==> config.mk <==
export PLATFORM = ihp-sg13g2
export DESIGN_NAME = decodificador_7_segmentos
export DESIGN_NICKNAME = d
export VERILOG_FILES = /design/src/rtl/decodificador_7_segmentos_pkg.sv /design/src/rtl/decodificador_7_segmentos_seg7_a_bcd.sv /design/src/rtl/decodificador_7_segmentos.sv
export SDC_FILE = /design/constraint.sdc
export NUM_CORES = 1
export LEC_CHECK = 0
export BUFFER_PORTS_ARGS = -buffer_cell sg13g2_buf_1
export CAP_MARGIN = 5
export CORE_ASPECT_RATIO = 1.75
export CORE_MARGIN = 24
export CORE_UTILIZATION = 65
export DETAILED_ROUTE_END_ITERATION = 8
export PLACE_DENSITY_LB_ADDON = 0.15
export SYNTH_ARGS = -nofsm -noshare
export SYNTH_HDL_FRONTEND = slang
export SYNTH_SLANG_ARGS = --single-unit
==> constraint.sdc <==
create_clock -name clock -period 6.9 [get_ports clock]
set_input_delay 0 -clock clock [delete_from_list [all_inputs] [get_ports clock]]
set_output_delay 0 -clock clock [all_outputs]
set_load 0.05 [all_outputs]
==> src/rtl/decodificador_7_segmentos_pkg.sv <==
// Shared definitions for the 7-segment bus decoder.
// Contents:
//   - Active-low segment patterns {g,f,e,d,c,b,a} for digits 0-9 and blank.
//     The display encoder (Memoria_display) uses the same patterns.
//   - FSM state encoding for the frame collector.
//   - Anode position constants (active-low, one digit enabled).
//   - Small helpers for anode decoding and the shift-add multiply by 10.
package decodificador_7_segmentos_pkg;

  // Segment patterns on seg[6:0]; dp (seg[7]) is never part of the code.
  localparam logic [6:0] SEG_0     = 7'h40;
  localparam logic [6:0] SEG_1     = 7'h79;
  localparam logic [6:0] SEG_2     = 7'h24;
  localparam logic [6:0] SEG_3     = 7'h30;
  localparam logic [6:0] SEG_4     = 7'h19;
  localparam logic [6:0] SEG_5     = 7'h12;
  localparam logic [6:0] SEG_6     = 7'h02;
  localparam logic [6:0] SEG_7     = 7'h78;
  localparam logic [6:0] SEG_8     = 7'h00;
  localparam logic [6:0] SEG_9     = 7'h10;
  localparam logic [6:0] SEG_BLANK = 7'h7F;

  // Anode enables, active-low.
  localparam logic [3:0] AN_THOUSANDS = 4'b0111;
  localparam logic [3:0] AN_HUNDREDS  = 4'b1011;
  localparam logic [3:0] AN_TENS      = 4'b1101;
  localparam logic [3:0] AN_UNITS     = 4'b1110;

  typedef enum logic [1:0] {
    COLLECT = 2'd0,
    CONVERT = 2'd1,
    PUBLISH = 2'd2
  } state_t;

  // True when exactly one anode is driven low.
  function automatic logic an_one_low(input logic [3:0] an);
    return ($countones(~an) == 1);
  endfunction

  // Digit position for a single-low anode: 3 = thousands ... 0 = units.
  function automatic logic [1:0] an_to_idx(input logic [3:0] an);
    logic [1:0] idx;
    case (an)
      AN_THOUSANDS: idx = 2'd3;
      AN_HUNDREDS:  idx = 2'd2;
      AN_TENS:      idx = 2'd1;
      default:      idx = 2'd0;
    endcase
    return idx;
  endfunction

  // acc * 10 as (acc << 3) + (acc << 1); callers keep acc <= 999.
  function automatic logic [13:0] times10(input logic [13:0] acc);
    return (acc << 3) + (acc << 1);
  endfunction

endpackage

==> src/rtl/decodificador_7_segmentos_seg7_a_bcd.sv <==
// seg7_a_bcd: combinational decoder from an active-low 7-segment pattern
// to a BCD digit.
// Ports:
//   patron  in  7  segment pattern {g,f,e,d,c,b,a}, active-low
//   valido  out 1  pattern is a known digit (or blank)
//   digito  out 4  decoded digit, 0 when invalid; blank decodes to 0
module seg7_a_bcd
  import decodificador_7_segmentos_pkg::*;
(
  input  logic [6:0] patron,
  output logic       valido,
  output logic [3:0] digito
);

  always_comb begin
    valido = 1'b1;
    digito = '0;
    case (patron)
      SEG_0:     digito = 4'd0;
      SEG_1:     digito = 4'd1;
      SEG_2:     digito = 4'd2;
      SEG_3:     digito = 4'd3;
      SEG_4:     digito = 4'd4;
      SEG_5:     digito = 4'd5;
      SEG_6:     digito = 4'd6;
      SEG_7:     digito = 4'd7;
      SEG_8:     digito = 4'd8;
      SEG_9:     digito = 4'd9;
      // Leading blanks read as zero.
      SEG_BLANK: digito = 4'd0;
      default:   valido = 1'b0;
    endcase
  end

endmodule

==> src/rtl/decodificador_7_segmentos.sv <==
// decodificador_7_segmentos: snoops the multiplexed anode/segment bus of a
// 4-digit 7-segment display, recovers the shown decimal value and publishes
// it in binary and BCD.
// Parameters:
//   STABLE_CYCLES   clocks an {an,seg} pair must hold before capture (>= 2)
//   TIMEOUT_CYCLES  clocks allowed to gather a full frame (>= 2)
// Ports:
//   clock      in  1   system clock
//   reset      in  1   asynchronous active-high reset
//   an         in  4   anode enables, active-low, bit3 = thousands
//   seg        in  8   segments, active-low, {dp,g,f,e,d,c,b,a}
//   valor      out 14  binary value of the last complete frame
//   bcd        out 16  BCD digits of the last frame {th,hu,te,un}
//   valido     out 1   one-cycle strobe when valor/bcd update
//   error_seg  out 1   one-cycle strobe on an undecodable stable digit
//   timeout    out 1   one-cycle strobe when a partial frame is dropped
module decodificador_7_segmentos
  import decodificador_7_segmentos_pkg::*;
#(
  parameter int unsigned STABLE_CYCLES  = 16,
  parameter int unsigned TIMEOUT_CYCLES = 1000000
) (
  input  logic        clock,
  input  logic        reset,
  input  logic [3:0]  an,
  input  logic [7:0]  seg,
  output logic [13:0] valor,
  output logic [15:0] bcd,
  output logic        valido,
  output logic        error_seg,
  output logic        timeout
);

  localparam int unsigned SW = $clog2(STABLE_CYCLES + 1);
  localparam int unsigned TW = $clog2(TIMEOUT_CYCLES);
  localparam logic [SW-1:0] STAB_MAX = SW'(STABLE_CYCLES);
  localparam logic [SW-1:0] STAB_CAP = SW'(STABLE_CYCLES - 2);
  localparam logic [TW-1:0] TO_LAST  = TW'(TIMEOUT_CYCLES - 2);

  // ---------------------------------------------------------------------
  // Input synchronizer and previous-cycle copy
  // ---------------------------------------------------------------------
  logic [3:0] an_s1, an_s2, an_p;
  logic [7:0] seg_s1, seg_s2, seg_p;

  always_ff @(posedge clock or posedge reset) begin
    if (reset) begin
      an_s1  <= '1;
      an_s2  <= '1;
      an_p   <= '1;
      seg_s1 <= '1;
      seg_s2 <= '1;
      seg_p  <= '1;
    end else begin
      an_s1  <= an;
      an_s2  <= an_s1;
      an_p   <= an_s2;
      seg_s1 <= seg;
      seg_s2 <= seg_s1;
      seg_p  <= seg_s2;
    end
  end

  // ---------------------------------------------------------------------
  // Stability filter
  // ---------------------------------------------------------------------
  logic          stable_ok;
  logic          capture;
  logic [SW-1:0] stab_cnt;

  assign stable_ok = ({an_s2, seg_s2} == {an_p, seg_p}) && an_one_low(an_s2);
  // Fires on the edge the count goes from STABLE_CYCLES-2 to -1; the counter
  // then saturates above that value, so a held digit captures only once.
  assign capture   = stable_ok && (stab_cnt == STAB_CAP);

  always_ff @(posedge clock or posedge reset) begin
    if (reset) begin
      stab_cnt <= '0;
    end else if (!stable_ok) begin
      stab_cnt <= '0;
    end else if (stab_cnt != STAB_MAX) begin
      stab_cnt <= stab_cnt + SW'(1);
    end
  end

  // ---------------------------------------------------------------------
  // Segment decode
  // ---------------------------------------------------------------------
  logic       pat_ok;
  logic [3:0] pat_dig;
  logic [1:0] pos;

  seg7_a_bcd u_seg7_a_bcd (
    .patron (seg_s2[6:0]),
    .valido (pat_ok),
    .digito (pat_dig)
  );

  assign pos = an_to_idx(an_s2);

  // ---------------------------------------------------------------------
  // Frame FSM and shift-add conversion
  // ---------------------------------------------------------------------
  state_t          state_q, state_d;
  logic [3:0]      mask_q, mask_d;
  logic [3:0][3:0] dig_q, dig_d;
  logic [TW-1:0]   to_cnt_q, to_cnt_d;
  logic [13:0]     acc_q, acc_d;
  logic [1:0]      idx_q, idx_d;
  logic [13:0]     valor_d;
  logic [15:0]     bcd_d;
  logic            valido_d, error_d, timeout_d;
  logic [13:0]     acc_step;

  assign acc_step = times10(acc_q) + {10'd0, dig_q[idx_q]};

  always_ff @(posedge clock or posedge reset) begin
    if (reset) begin
      state_q   <= COLLECT;
      mask_q    <= '0;
      dig_q     <= '0;
      to_cnt_q  <= '0;
      acc_q     <= '0;
      idx_q     <= 2'd3;
      valor     <= '0;
      bcd       <= '0;
      valido    <= 1'b0;
      error_seg <= 1'b0;
      timeout   <= 1'b0;
    end else begin
      state_q   <= state_d;
      mask_q    <= mask_d;
      dig_q     <= dig_d;
      to_cnt_q  <= to_cnt_d;
      acc_q     <= acc_d;
      idx_q     <= idx_d;
      valor     <= valor_d;
      bcd       <= bcd_d;
      valido    <= valido_d;
      error_seg <= error_d;
      timeout   <= timeout_d;
    end
  end

  always_comb begin
    state_d   = state_q;
    mask_d    = mask_q;
    dig_d     = dig_q;
    to_cnt_d  = to_cnt_q;
    acc_d     = acc_q;
    idx_d     = idx_q;
    valor_d   = valor;
    bcd_d     = bcd;
    valido_d  = 1'b0;
    error_d   = 1'b0;
    timeout_d = 1'b0;

    case (state_q)
      COLLECT: begin
        if ((mask_q != 4'b0000) && (to_cnt_q == TO_LAST)) begin
          // Timeout wins: any capture on this edge is dropped with the frame.
          timeout_d = 1'b1;
          mask_d    = '0;
          to_cnt_d  = '0;
        end else begin
          if (mask_q != 4'b0000) begin
            to_cnt_d = to_cnt_q + TW'(1);
          end
          if (capture) begin
            if (pat_ok) begin
              dig_d[pos]  = pat_dig;
              mask_d[pos] = 1'b1;
            end else begin
              error_d = 1'b1;
            end
          end
          if (mask_q == 4'b1111) begin
            state_d = CONVERT;
            acc_d   = '0;
            idx_d   = 2'd3;
          end
        end
      end

      CONVERT: begin
        acc_d = acc_step;
        idx_d = idx_q - 2'd1;
        if (idx_q == 2'd0) begin
          valor_d  = acc_step;
          bcd_d    = dig_q;
          valido_d = 1'b1;
          state_d  = PUBLISH;
        end
      end

      PUBLISH: begin
        mask_d   = '0;
        to_cnt_d = '0;
        state_d  = COLLECT;
      end

      default: begin
        state_d = COLLECT;
      end
    endcase
  end

endmodule

==> run_results.csv, run 1 <==
group,metric,value,unit
status,status,"complete, but fails checks",
status,violations,"fanout limit",
power,pwr_density_cell,142,nW/um^2
cells_and_area,fin_nets,851,
timing,hold_viol,0,
timing,fin_crit_sh,39.0,%
route,wire_per_inst,25.9,um
clock_network,clock_latency,0.37,ns
timing,drv_fanout,1,
cells_and_area,antenna_cells,0,
global_routing,metal4_usage,0.359,%
clock_network,clock_sinks,131,
global_routing,antenna_found_initial,0,
logic_synthesis,synth_commonest_cells,"dfrbpq_1, nand2_1, o21ai_1",
logic_synthesis,synth.avg_cell_area,16.9,um^2
logic_synthesis,ys_ff_latch,131,
placement,port_buffers,46,
clock_network,cts-hold-fix-buffers,13,
worst_setup_path,endpoint_kind,"flip-flop",
flow_run,cap_violations,0,
clock_network,cts_tree,"built",
clock_network,cts_buffers,49,
logic_synthesis,synth-seq-area-share,52.4,%
clock_network,htreeDepth,5,
route,vias,5650,
timing,setup_tns,0,ns
timing,tightest_slew,0.377,ns
floorplan,ios,47,
logic_synthesis,yosys_warnings,1,
global_routing,grt_util_metal2,26.3,%
route,wl_metal2,12400,um
logic_synthesis,synth_area_leaders,"dfrbpq_1, o21ai_1, nand2_1",
cells_and_area,fillers,702,
floorplan,n_tap_cell,0,
timing,hold_slack,0.0973,ns
floorplan,dieHeight,230,um
placement,dpl.hpwl,16000,um
route,first_pass_iters,5,
route,drtIter0Drc,420,
power,max-vdd-ir-drop,2.01,mV
logic_synthesis,ys.flop_type,"dfrbpq_1",
clock_network,cts_root_buf,"buf_8",
worst_setup_path,path_max_fanout,7,
timing,fin_worst_skew,0.0153,ns
timing,min_period,2.69,ns
timing,layout_setup_ws,4.21,ns
route,drc,0,
logic_synthesis,synth.most_common_cell,"dfrbpq_1",
logic_synthesis,syn_area,12200,um^2
logic_synthesis,yosysTopAreaCellShare,52.4,%
clock_network,clk_pin_slew,0.02,ns
floorplan,die_width,152,um
power,cellLeakagePower,372,nW
route,drt_wl_total,21700,um
logic_synthesis,syn_nets,739,
timing,rsz0062_at_grt,"no",
floorplan,rows,47,
floorplan,coreArea,18400,um^2
global_routing,use_metal3,10.4,%
cells_and_area,layout.cells.non_filler,838,
placement,preCtsSetupSlack,4.28,ns
clock_network,cts_buffer_depth,3,
clock_network,post_cts_resized,0,
route,ant_nets,0,
global_routing,grt_pass1_wl,35400,um
worst_hold_path,holdCritPathClass,"in2reg",
clock_network,cts_setup_buffers,0,
timing,fmax,372,MHz
worst_setup_path,required,7.14,ns
worst_setup_path,critical_path_class,"reg2reg",
cells_and_area,syn_to_final_growth,16.6,%
timing,finalMaxSlewViolations,0,
worst_setup_path,start_kind,"flip-flop",
global_routing,grt.overflow.total,0,
global_routing,grt_pass1_vias,5331,
route,viasPerCell,6.74,
route,wl_metal3,7620,um
logic_synthesis,synth_top_area_cell,"dfrbpq_1",
timing,slew_headroom,85.0,%
cells_and_area,layout-drive-gt1-share,6.44,%
global_routing,grt_usage,8.70,%
placement,dp.cells,773,
route,wl_metal4,1660,um
floorplan,dieArea,34800,um^2
global_routing,grt-busiest-layer,"Metal2",
global_routing,grt_start_max_net_pins,17,
timing,setup_viol,0,
worst_setup_path,cp.arrival,2.93,ns
placement,place_congestion,0.510,
logic_synthesis,syn_inst,725,
floorplan,initial_utilization,66.5,%
logic_synthesis,yosys.cell_types.count,33,
[power by group]
| group | total [mW] | internal [mW] | switching, mW |
|---|---|---|---|
| clock | 0.956 | 0.687 | 0.269 |
| combinational | 0.0295 | 0.0121 | 0.0174 |
| sequential | 1.04 | 1.03 | 0.00471 |
| total | 2.02 | 1.73 | 0.291 |
[cell type report]
type	count	area, um^2	share of cell area (%)
repair buffers	117	967	6.77
multi-input cells	499	5160	36.1
inverters	39	212	1.49
clock buffers	49	1500	10.5
flip-flops and latches	131	6420	44.9
clock inverters	3	16.3	0.114
[state kept, by name, summed over array words and instances, names as in the netlist, 4 cells and up]
register,flops
to_cnt_q,20
bcd,16
dig_q,16
valor,14
acc_q,13
seg_p,8
seg_s1,8
seg_s2,8
stab_cnt,5
an_p,4
an_s1,4
an_s2,4
mask_q,4
[cell families after synthesis]
group           after synthesis  share of synthesized area (%)
flops                       131                           52.4
mux                          24                           4.21
xor+xnor                     65                           7.71
buf+inv                      95                           5.45
simple gates                282                           19.8
compound gates              128                           10.4
[per-layer routing]
layer,vias to the layer above,part of all wire [%]
Metal4,0,7.6
Metal5,-,0
Metal1,2789,-
Metal2,2593,57
Metal3,268,35
[cell usage in the layout (no fill, tap or decap)]
master         count
a21o_1            10
a21oi_1           30
a21oi_2            2
a221oi_1           9
a22oi_1            8
and2_1            10
and3_1             1
and3_2             2
and4_1             4
buf_1            104
buf_16            16
buf_8             33
dfrbpq_1         131
dlygate4sd3_1     13
inv_1             42
mux2_1            20
mux4_1             4
nand2_1           83
nand2b_1          12
nand3_1           21
nand3b_1           2
nand4_1           23
nor2_1            62
nor2_2             1
nor2b_1           12
nor3_1            18
nor4_1            12
o21ai_1           69
or2_1             12
or3_1              5
or4_1              2
xnor2_1           34
xor2_1            31
[worst max-delay path, cell delays in order (launching register included)]
cell and delay (ns):
dfrbpq_1 0.23, buf_1 0.20, mux4_1 0.34, nor2_2 0.13
nand3_1 0.27, a221oi_1 0.34, o21ai_1 0.18, a21o_1 0.14
a221oi_1 0.20, o21ai_1 0.16, a21o_1 0.15, xnor2_1 0.12
mux2_1 0.13
[metrics by stage]
step | instance area, um^2 | utilization [%] | total power [mW]
floorplan | 12200 | - | 1.07
global placement | 12500 | 68.1 | 1.07
detailed placement | 12500 | 68.1 | 1.07
CTS | 14300 | 77.5 | 2.03
global route | 14300 | 77.5 | 2.07
finish | 14300 | 77.5 | 2.02
[final timing paths]
check / start / endpoint / slack, ns / depth (start not counted)
max in group asynchronous: reset / bcd[5] / 5.34 / 8
worst max register to register: idx_q[0] / valor[11] / 4.21 / 12
worst max-delay path: idx_q[0] / valor[11] / 4.21 / 12
worst min register to register: an_s1[3] / an_s2[3] / 0.19 / 0
min in group asynchronous: reset / valor[11] / 0.36 / 3
worst min-delay path: seg[0] / seg_s1[0] / 0.1 / 3
(Power assumes the default switching activity.)
==> inputs of run 2 (changes only) <==
CORE_UTILIZATION = 60   (was 65)
clock period = 2.8 ns   (was 6.9 ns; I/O delays follow)
==> run_results.csv, run 2 (same netlist as run 1, synthesis figures left out) <==
group,metric,value,unit
status,status,"complete, but fails checks",
status,violations,"fanout limit",
global_routing,grt_util_metal2,24.8,%
global_routing,grt-busiest-layer,"Metal2",
clock_network,clock_sinks,131,
cells_and_area,fillers,841,
floorplan,ios,47,
timing,fmax,399,MHz
global_routing,grt_usage,8.47,%
timing,tightest_slew,0.359,ns
route,drtIter0Drc,470,
clock_network,htreeDepth,5,
timing,hold_viol,0,
timing,setup_viol,0,
power,max-vdd-ir-drop,4.04,mV
cells_and_area,syn_to_final_growth,16.8,%
cells_and_area,antenna_cells,0,
clock_network,cts_tree,"built",
worst_setup_path,reg2reg_slack,0.29,ns
floorplan,dieArea,37000,um^2
global_routing,grt_start_max_net_pins,17,
route,first_pass_iters,5,
global_routing,use_metal3,10.6,%
timing,fin_crit_sh,89.6,%
cells_and_area,regMostFlops,"to_cnt_q",
timing,min_period,2.51,ns
route,wire_per_inst,26.0,um
route,drt_wl_total,21800,um
worst_hold_path,holdCritPathClass,"in2reg",
placement,place_congestion,0.500,
worst_setup_path,cp_slowest_cell,"mux4_1",
floorplan,n_tap_cell,0,
clock_network,cts_buffer_depth,3,
clock_network,cts_buffers,49,
placement,dpl.hpwl,16300,um
cells_and_area,mostFrequentLayoutCells,"dfrbpq_1, buf_1, nand2_1",
timing,layout_setup_ws,0.292,ns
cells_and_area,largest_register_ffs,20,
route,drc,0,
worst_setup_path,cp_top_family,"compound AO/OA/AOI/OAI gates",
route,wl_metal2,12500,um
clock_network,clk_pin_slew,0.02,ns
floorplan,coreArea,19900,um^2
route,wl_metal4,1480,um
floorplan,rows,49,
worst_setup_path,endpoint_kind,"flip-flop",
floorplan,die_width,156,um
global_routing,grt_pass1_vias,5442,
cells_and_area,top_regs,"to_cnt_q x20, bcd x16, dig_q x16",
clock_network,cts_root_buf,"buf_8",
floorplan,initial_utilization,61.5,%
cells_and_area,multi_input_area,5160,um^2
route,ant_nets,0,
cells_and_area,fin_nets,853,
worst_setup_path,critical_path_class,"reg2reg",
worst_setup_path,path_max_fanout,7,
global_routing,grt.overflow.total,0,
route,wl_metal3,7830,um
worst_setup_path,required,3.04,ns
worst_setup_path,start_kind,"flip-flop",
timing,slew_headroom,85.7,%
power,pwr_density_cell,348,nW/um^2
route,viasPerCell,6.67,
clock_network,clock_latency,0.37,ns
global_routing,metal4_usage,0.124,%
power,p_total,4.98,mW
cells_and_area,layout-drive-gt1-share,6.55,%
timing,setup_tns,0,ns
worst_setup_path,path_cells,"buf_1 -> mux4_1 -> nor2_2 -> nand3_1 -> buf_4 -> a221oi_1 -> o21ai_1 -> a21o_1 -> a221oi_1 -> o21ai_1 -> a21oi_2 -> a221oi_1 -> or4_1",
power,cellLeakagePower,458,nW
worst_setup_path,cp.arrival,2.75,ns
timing,rsz0062_at_grt,"no",
global_routing,grt_pass1_wl,35900,um
worst_setup_path,max_stage_delay,0.34,ns
placement,preCtsSetupSlack,0.217,ns
timing,drv_fanout,1,
cells_and_area,layout_commonest_cell,"dfrbpq_1",
placement,port_buffers,46,
timing,fin_worst_skew,0.0130,ns
worst_setup_path,critical_path.n_buffers_inverters,2,
cells_and_area,regArea,6420,um^2
route,vias,5603,
timing,finalMaxSlewViolations,0,
worst_setup_path,crit_path_frequent_cell,"a221oi_1",
floorplan,dieHeight,237,um
flow_run,cap_violations,0,
global_routing,antenna_found_initial,0,
## run 2: cell types whose count changed in the layout (fill, tap and decap cells not counted)
cell	change
buf_4	+1
buf_1	+1
## run 2: worst reg2reg max path, stage delays in order (launching register included)
cell and delay, ns:
dfrbpq_1 0.22, buf_1 0.20, mux4_1 0.34, nor2_2 0.13, nand3_1 0.10, buf_4 0.11, a221oi_1 0.23, o21ai_1 0.16
a21o_1 0.14, a221oi_1 0.20, o21ai_1 0.15, a21oi_2 0.11, a221oi_1 0.08, or4_1 0.21
## run 2: cell type report
class                   instances  area share, %
repair buffers                119           6.92
clock buffers                  49           10.5
flip-flops and latches        131           44.9
multi-input cells             499           36.1
inverters                      39           1.48
clock inverters                 3          0.114
## run 2: power by group
part           switching [mW]  internal [mW]
sequential             0.0112           2.54
combinational          0.0436         0.0303
clock                   0.660           1.69
total                   0.714           4.27
## run 2: per-stage QoR
stage | util (%) | hold slack (ns) | cells | instance area (um^2)
6_report | 71.8 | 0.0974 | 840 | 14300
4_1_cts | 71.7 | 0.0775 | 839 | 14300
5_1_grt | 71.8 | 0.0644 | 840 | 14300
2_1_floorplan | - | 0.0508 | 725 | 12200
3_3_place_gp | 63.0 | 0.106 | 774 | 12600
3_5_place_dp | 63.0 | 0.108 | 774 | 12600
## run 2: path summary, 6_finish.rpt
path / startpoint / end / cells past startpoint
min: seg[6] / seg_s1[6] / 3
min reg2reg: an_s1[3] / an_s2[3] / 0
min in group asynchronous: reset / valor[8] / 3
max: idx_q[0] / valor[13] / 13
max reg2reg: idx_q[0] / valor[13] / 13
max in group asynchronous: reset / bcd[11] / 6
## run 2: layer usage
metal	share of wire, %	up-vias
Metal1	-	2799
Metal2	57	2543
Metal3	36	261
Metal4	6.8	0
Metal5	0	-
## run 2: what timing repair did
item | in CTS | in global routing
hold endpoints to repair | 13 | 0
setup buffers | 0 | 1
gates resized for setup | 0 | 0
setup endpoints to repair | 0 | 4
hold buffers | 13 | 0
==> inputs of run 3 (changes only) <==
CORE_MARGIN = unset   (was 24)
==> run_results.csv, run 3 (same netlist as run 1, synthesis figures left out) <==
group,metric,value,unit
route,first_pass_iters,5,
clock_network,cts_tree,"built",
floorplan,coreArea,19900,um^2
clock_network,cts_buffer_depth,3,
worst_setup_path,crit_start,"idx_q[0]",
placement,port_buffers,46,
clock_network,clk_pin_slew,0.02,ns
cells_and_area,syn_to_final_growth,16.7,%
timing,slew_headroom,84.1,%
worst_setup_path,worst-r2r-cell-count,13,
cells_and_area,largest_register_ffs,20,
worst_setup_path,cp.arrival,2.82,ns
cells_and_area,fillers,861,
worst_setup_path,start_kind,"flip-flop",
cells_and_area,postLayoutCellArea,14300,um^2
floorplan,die_width,143,um
route,wl_metal4,1310,um
clock_network,htreeDepth,5,
cells_and_area,mostFrequentLayoutCells,"dfrbpq_1, buf_1, nand2_1",
floorplan,dieHeight,224,um
cells_and_area,fin_nets,853,
route,ant_nets,0,
timing,setup_tns,0,ns
placement,place_congestion,0.492,
clock_network,clock_latency,0.36,ns
cells_and_area,layout-drive-gt1-share,6.55,%
global_routing,grt.overflow.total,0,
power,pwr_density_cell,350,nW/um^2
worst_setup_path,endpoint_kind,"flip-flop",
cells_and_area,final_core_util,71.7,%
clock_network,cts_root_buf,"buf_8",
worst_setup_path,required,3.04,ns
route,viasPerCell,6.69,
cells_and_area,antenna_cells,0,
worst_setup_path,reg2reg_from,"idx_q[0]",
timing,fin_crit_sh,92.0,%
floorplan,dieArea,32000,um^2
global_routing,antenna_found_initial,0,
floorplan,rows,49,
flow_run,cap_violations,0,
timing,rsz0062_at_grt,"no",
route,vias,5618,
status,status,"complete, but fails checks",
route,wl_metal3,7450,um
placement,dpl.hpwl,15900,um
worst_setup_path,path_max_fanout,7,
cells_and_area,layout_commonest_cell,"dfrbpq_1",
floorplan,n_tap_cell,0,
global_routing,grt_pass1_vias,5219,
timing,finalMaxSlewViolations,0,
route,drtIter0Drc,442,
timing,min_period,2.58,ns
power,cellLeakagePower,458,nW
floorplan,ios,47,
timing,fin_worst_skew,0.00728,ns
timing,layout_setup_ws,0.223,ns
route,drt_wl_total,21600,um
timing,fmax,388,MHz
power,max-vdd-ir-drop,10.2,mV
timing,setup_viol,0,
global_routing,grt_start_max_net_pins,17,
timing,hold_viol,0,
clock_network,clock_sinks,131,
floorplan,initial_utilization,61.5,%
route,drc,0,
power,p_total,5.00,mW
timing,tightest_slew,0.398,ns
cells_and_area,top_regs,"to_cnt_q x20, bcd x16, dig_q x16",
route,wire_per_inst,25.7,um
timing,drv_fanout,1,
clock_network,cts_buffers,49,
route,wl_metal2,12800,um
placement,placed_cell_area,12600,um^2
status,violations,"fanout limit",
placement,preCtsSetupSlack,0.200,ns
cells_and_area,regMostFlops,"to_cnt_q",
worst_setup_path,critical_path_class,"reg2reg",
global_routing,grt_usage,9.32,%
worst_hold_path,holdCritPathClass,"in2async",
global_routing,grt_pass1_wl,34500,um
-- run 3: routing by layer --
| layer | global-route usage (%) | part of all wire [%] |
|---|---|---|
| Metal2 | 26.8 | 59 |
| Metal3 | 11.5 | 35 |
| Metal4 | 0.398 | 6.1 |
| Metal5 | 0 | 0.12 |
-- run 3: worst max-delay path: stages (launching register included) --
cell and delay, ns:
dfrbpq_1 0.23, buf_1 0.20, mux4_1 0.33, nor2_2 0.13
nand3_1 0.27, a221oi_1 0.20, buf_2 0.14, o21ai_1 0.10
nand4_1 0.11, nand3_1 0.12, a221oi_1 0.22, or3_1 0.14
a221oi_1 0.08, or4_1 0.20
-- run 3: area by class of cell --
class	instances	area [um^2]	share of cell area, %
multi-input combinational	499	5160	36.1
sequential	131	6420	44.9
clock buffer	49	1500	10.5
inverter	39	212	1.49
clock inverter	3	16.3	0.114
timing repair buffer	119	974	6.82
-- run 3: worst paths after layout --
path | endpoint | slack (ns)
setup / recovery | valor[13] | 0.22
hold / removal | bcd[8] | 0.10
setup reg to reg | valor[13] | 0.22
hold reg to reg | an_s2[0] | 0.19
max in group asynchronous | seg_s2[7] | 1.95
min in group clock | seg_s1[0] | 0.10
-- run 3: through the flow --
step | hold WS (ns) | std cells
2_1_floorplan | 0.0508 | 725
3_3_place_gp | 0.106 | 775
6_report | 0.100 | 840
4_1_cts | 0.0741 | 839
5_1_grt | 0.0746 | 840
3_5_place_dp | 0.109 | 775
-- run 3: power by group --
part           internal (mW)  total [mW]  switching [mW]
Combinational         0.0297      0.0734          0.0436
Clock                   1.69        2.37           0.675
Sequential              2.54        2.55          0.0113
-- run 3: timing repair --
action / CTS / global route
endpoints found under the hold margin: 12 / 0
setup endpoints to repair: 0 / 2
hold buffers: 12 / 0
setup buffers: 0 / 1
gates resized for setup: 0 / 0
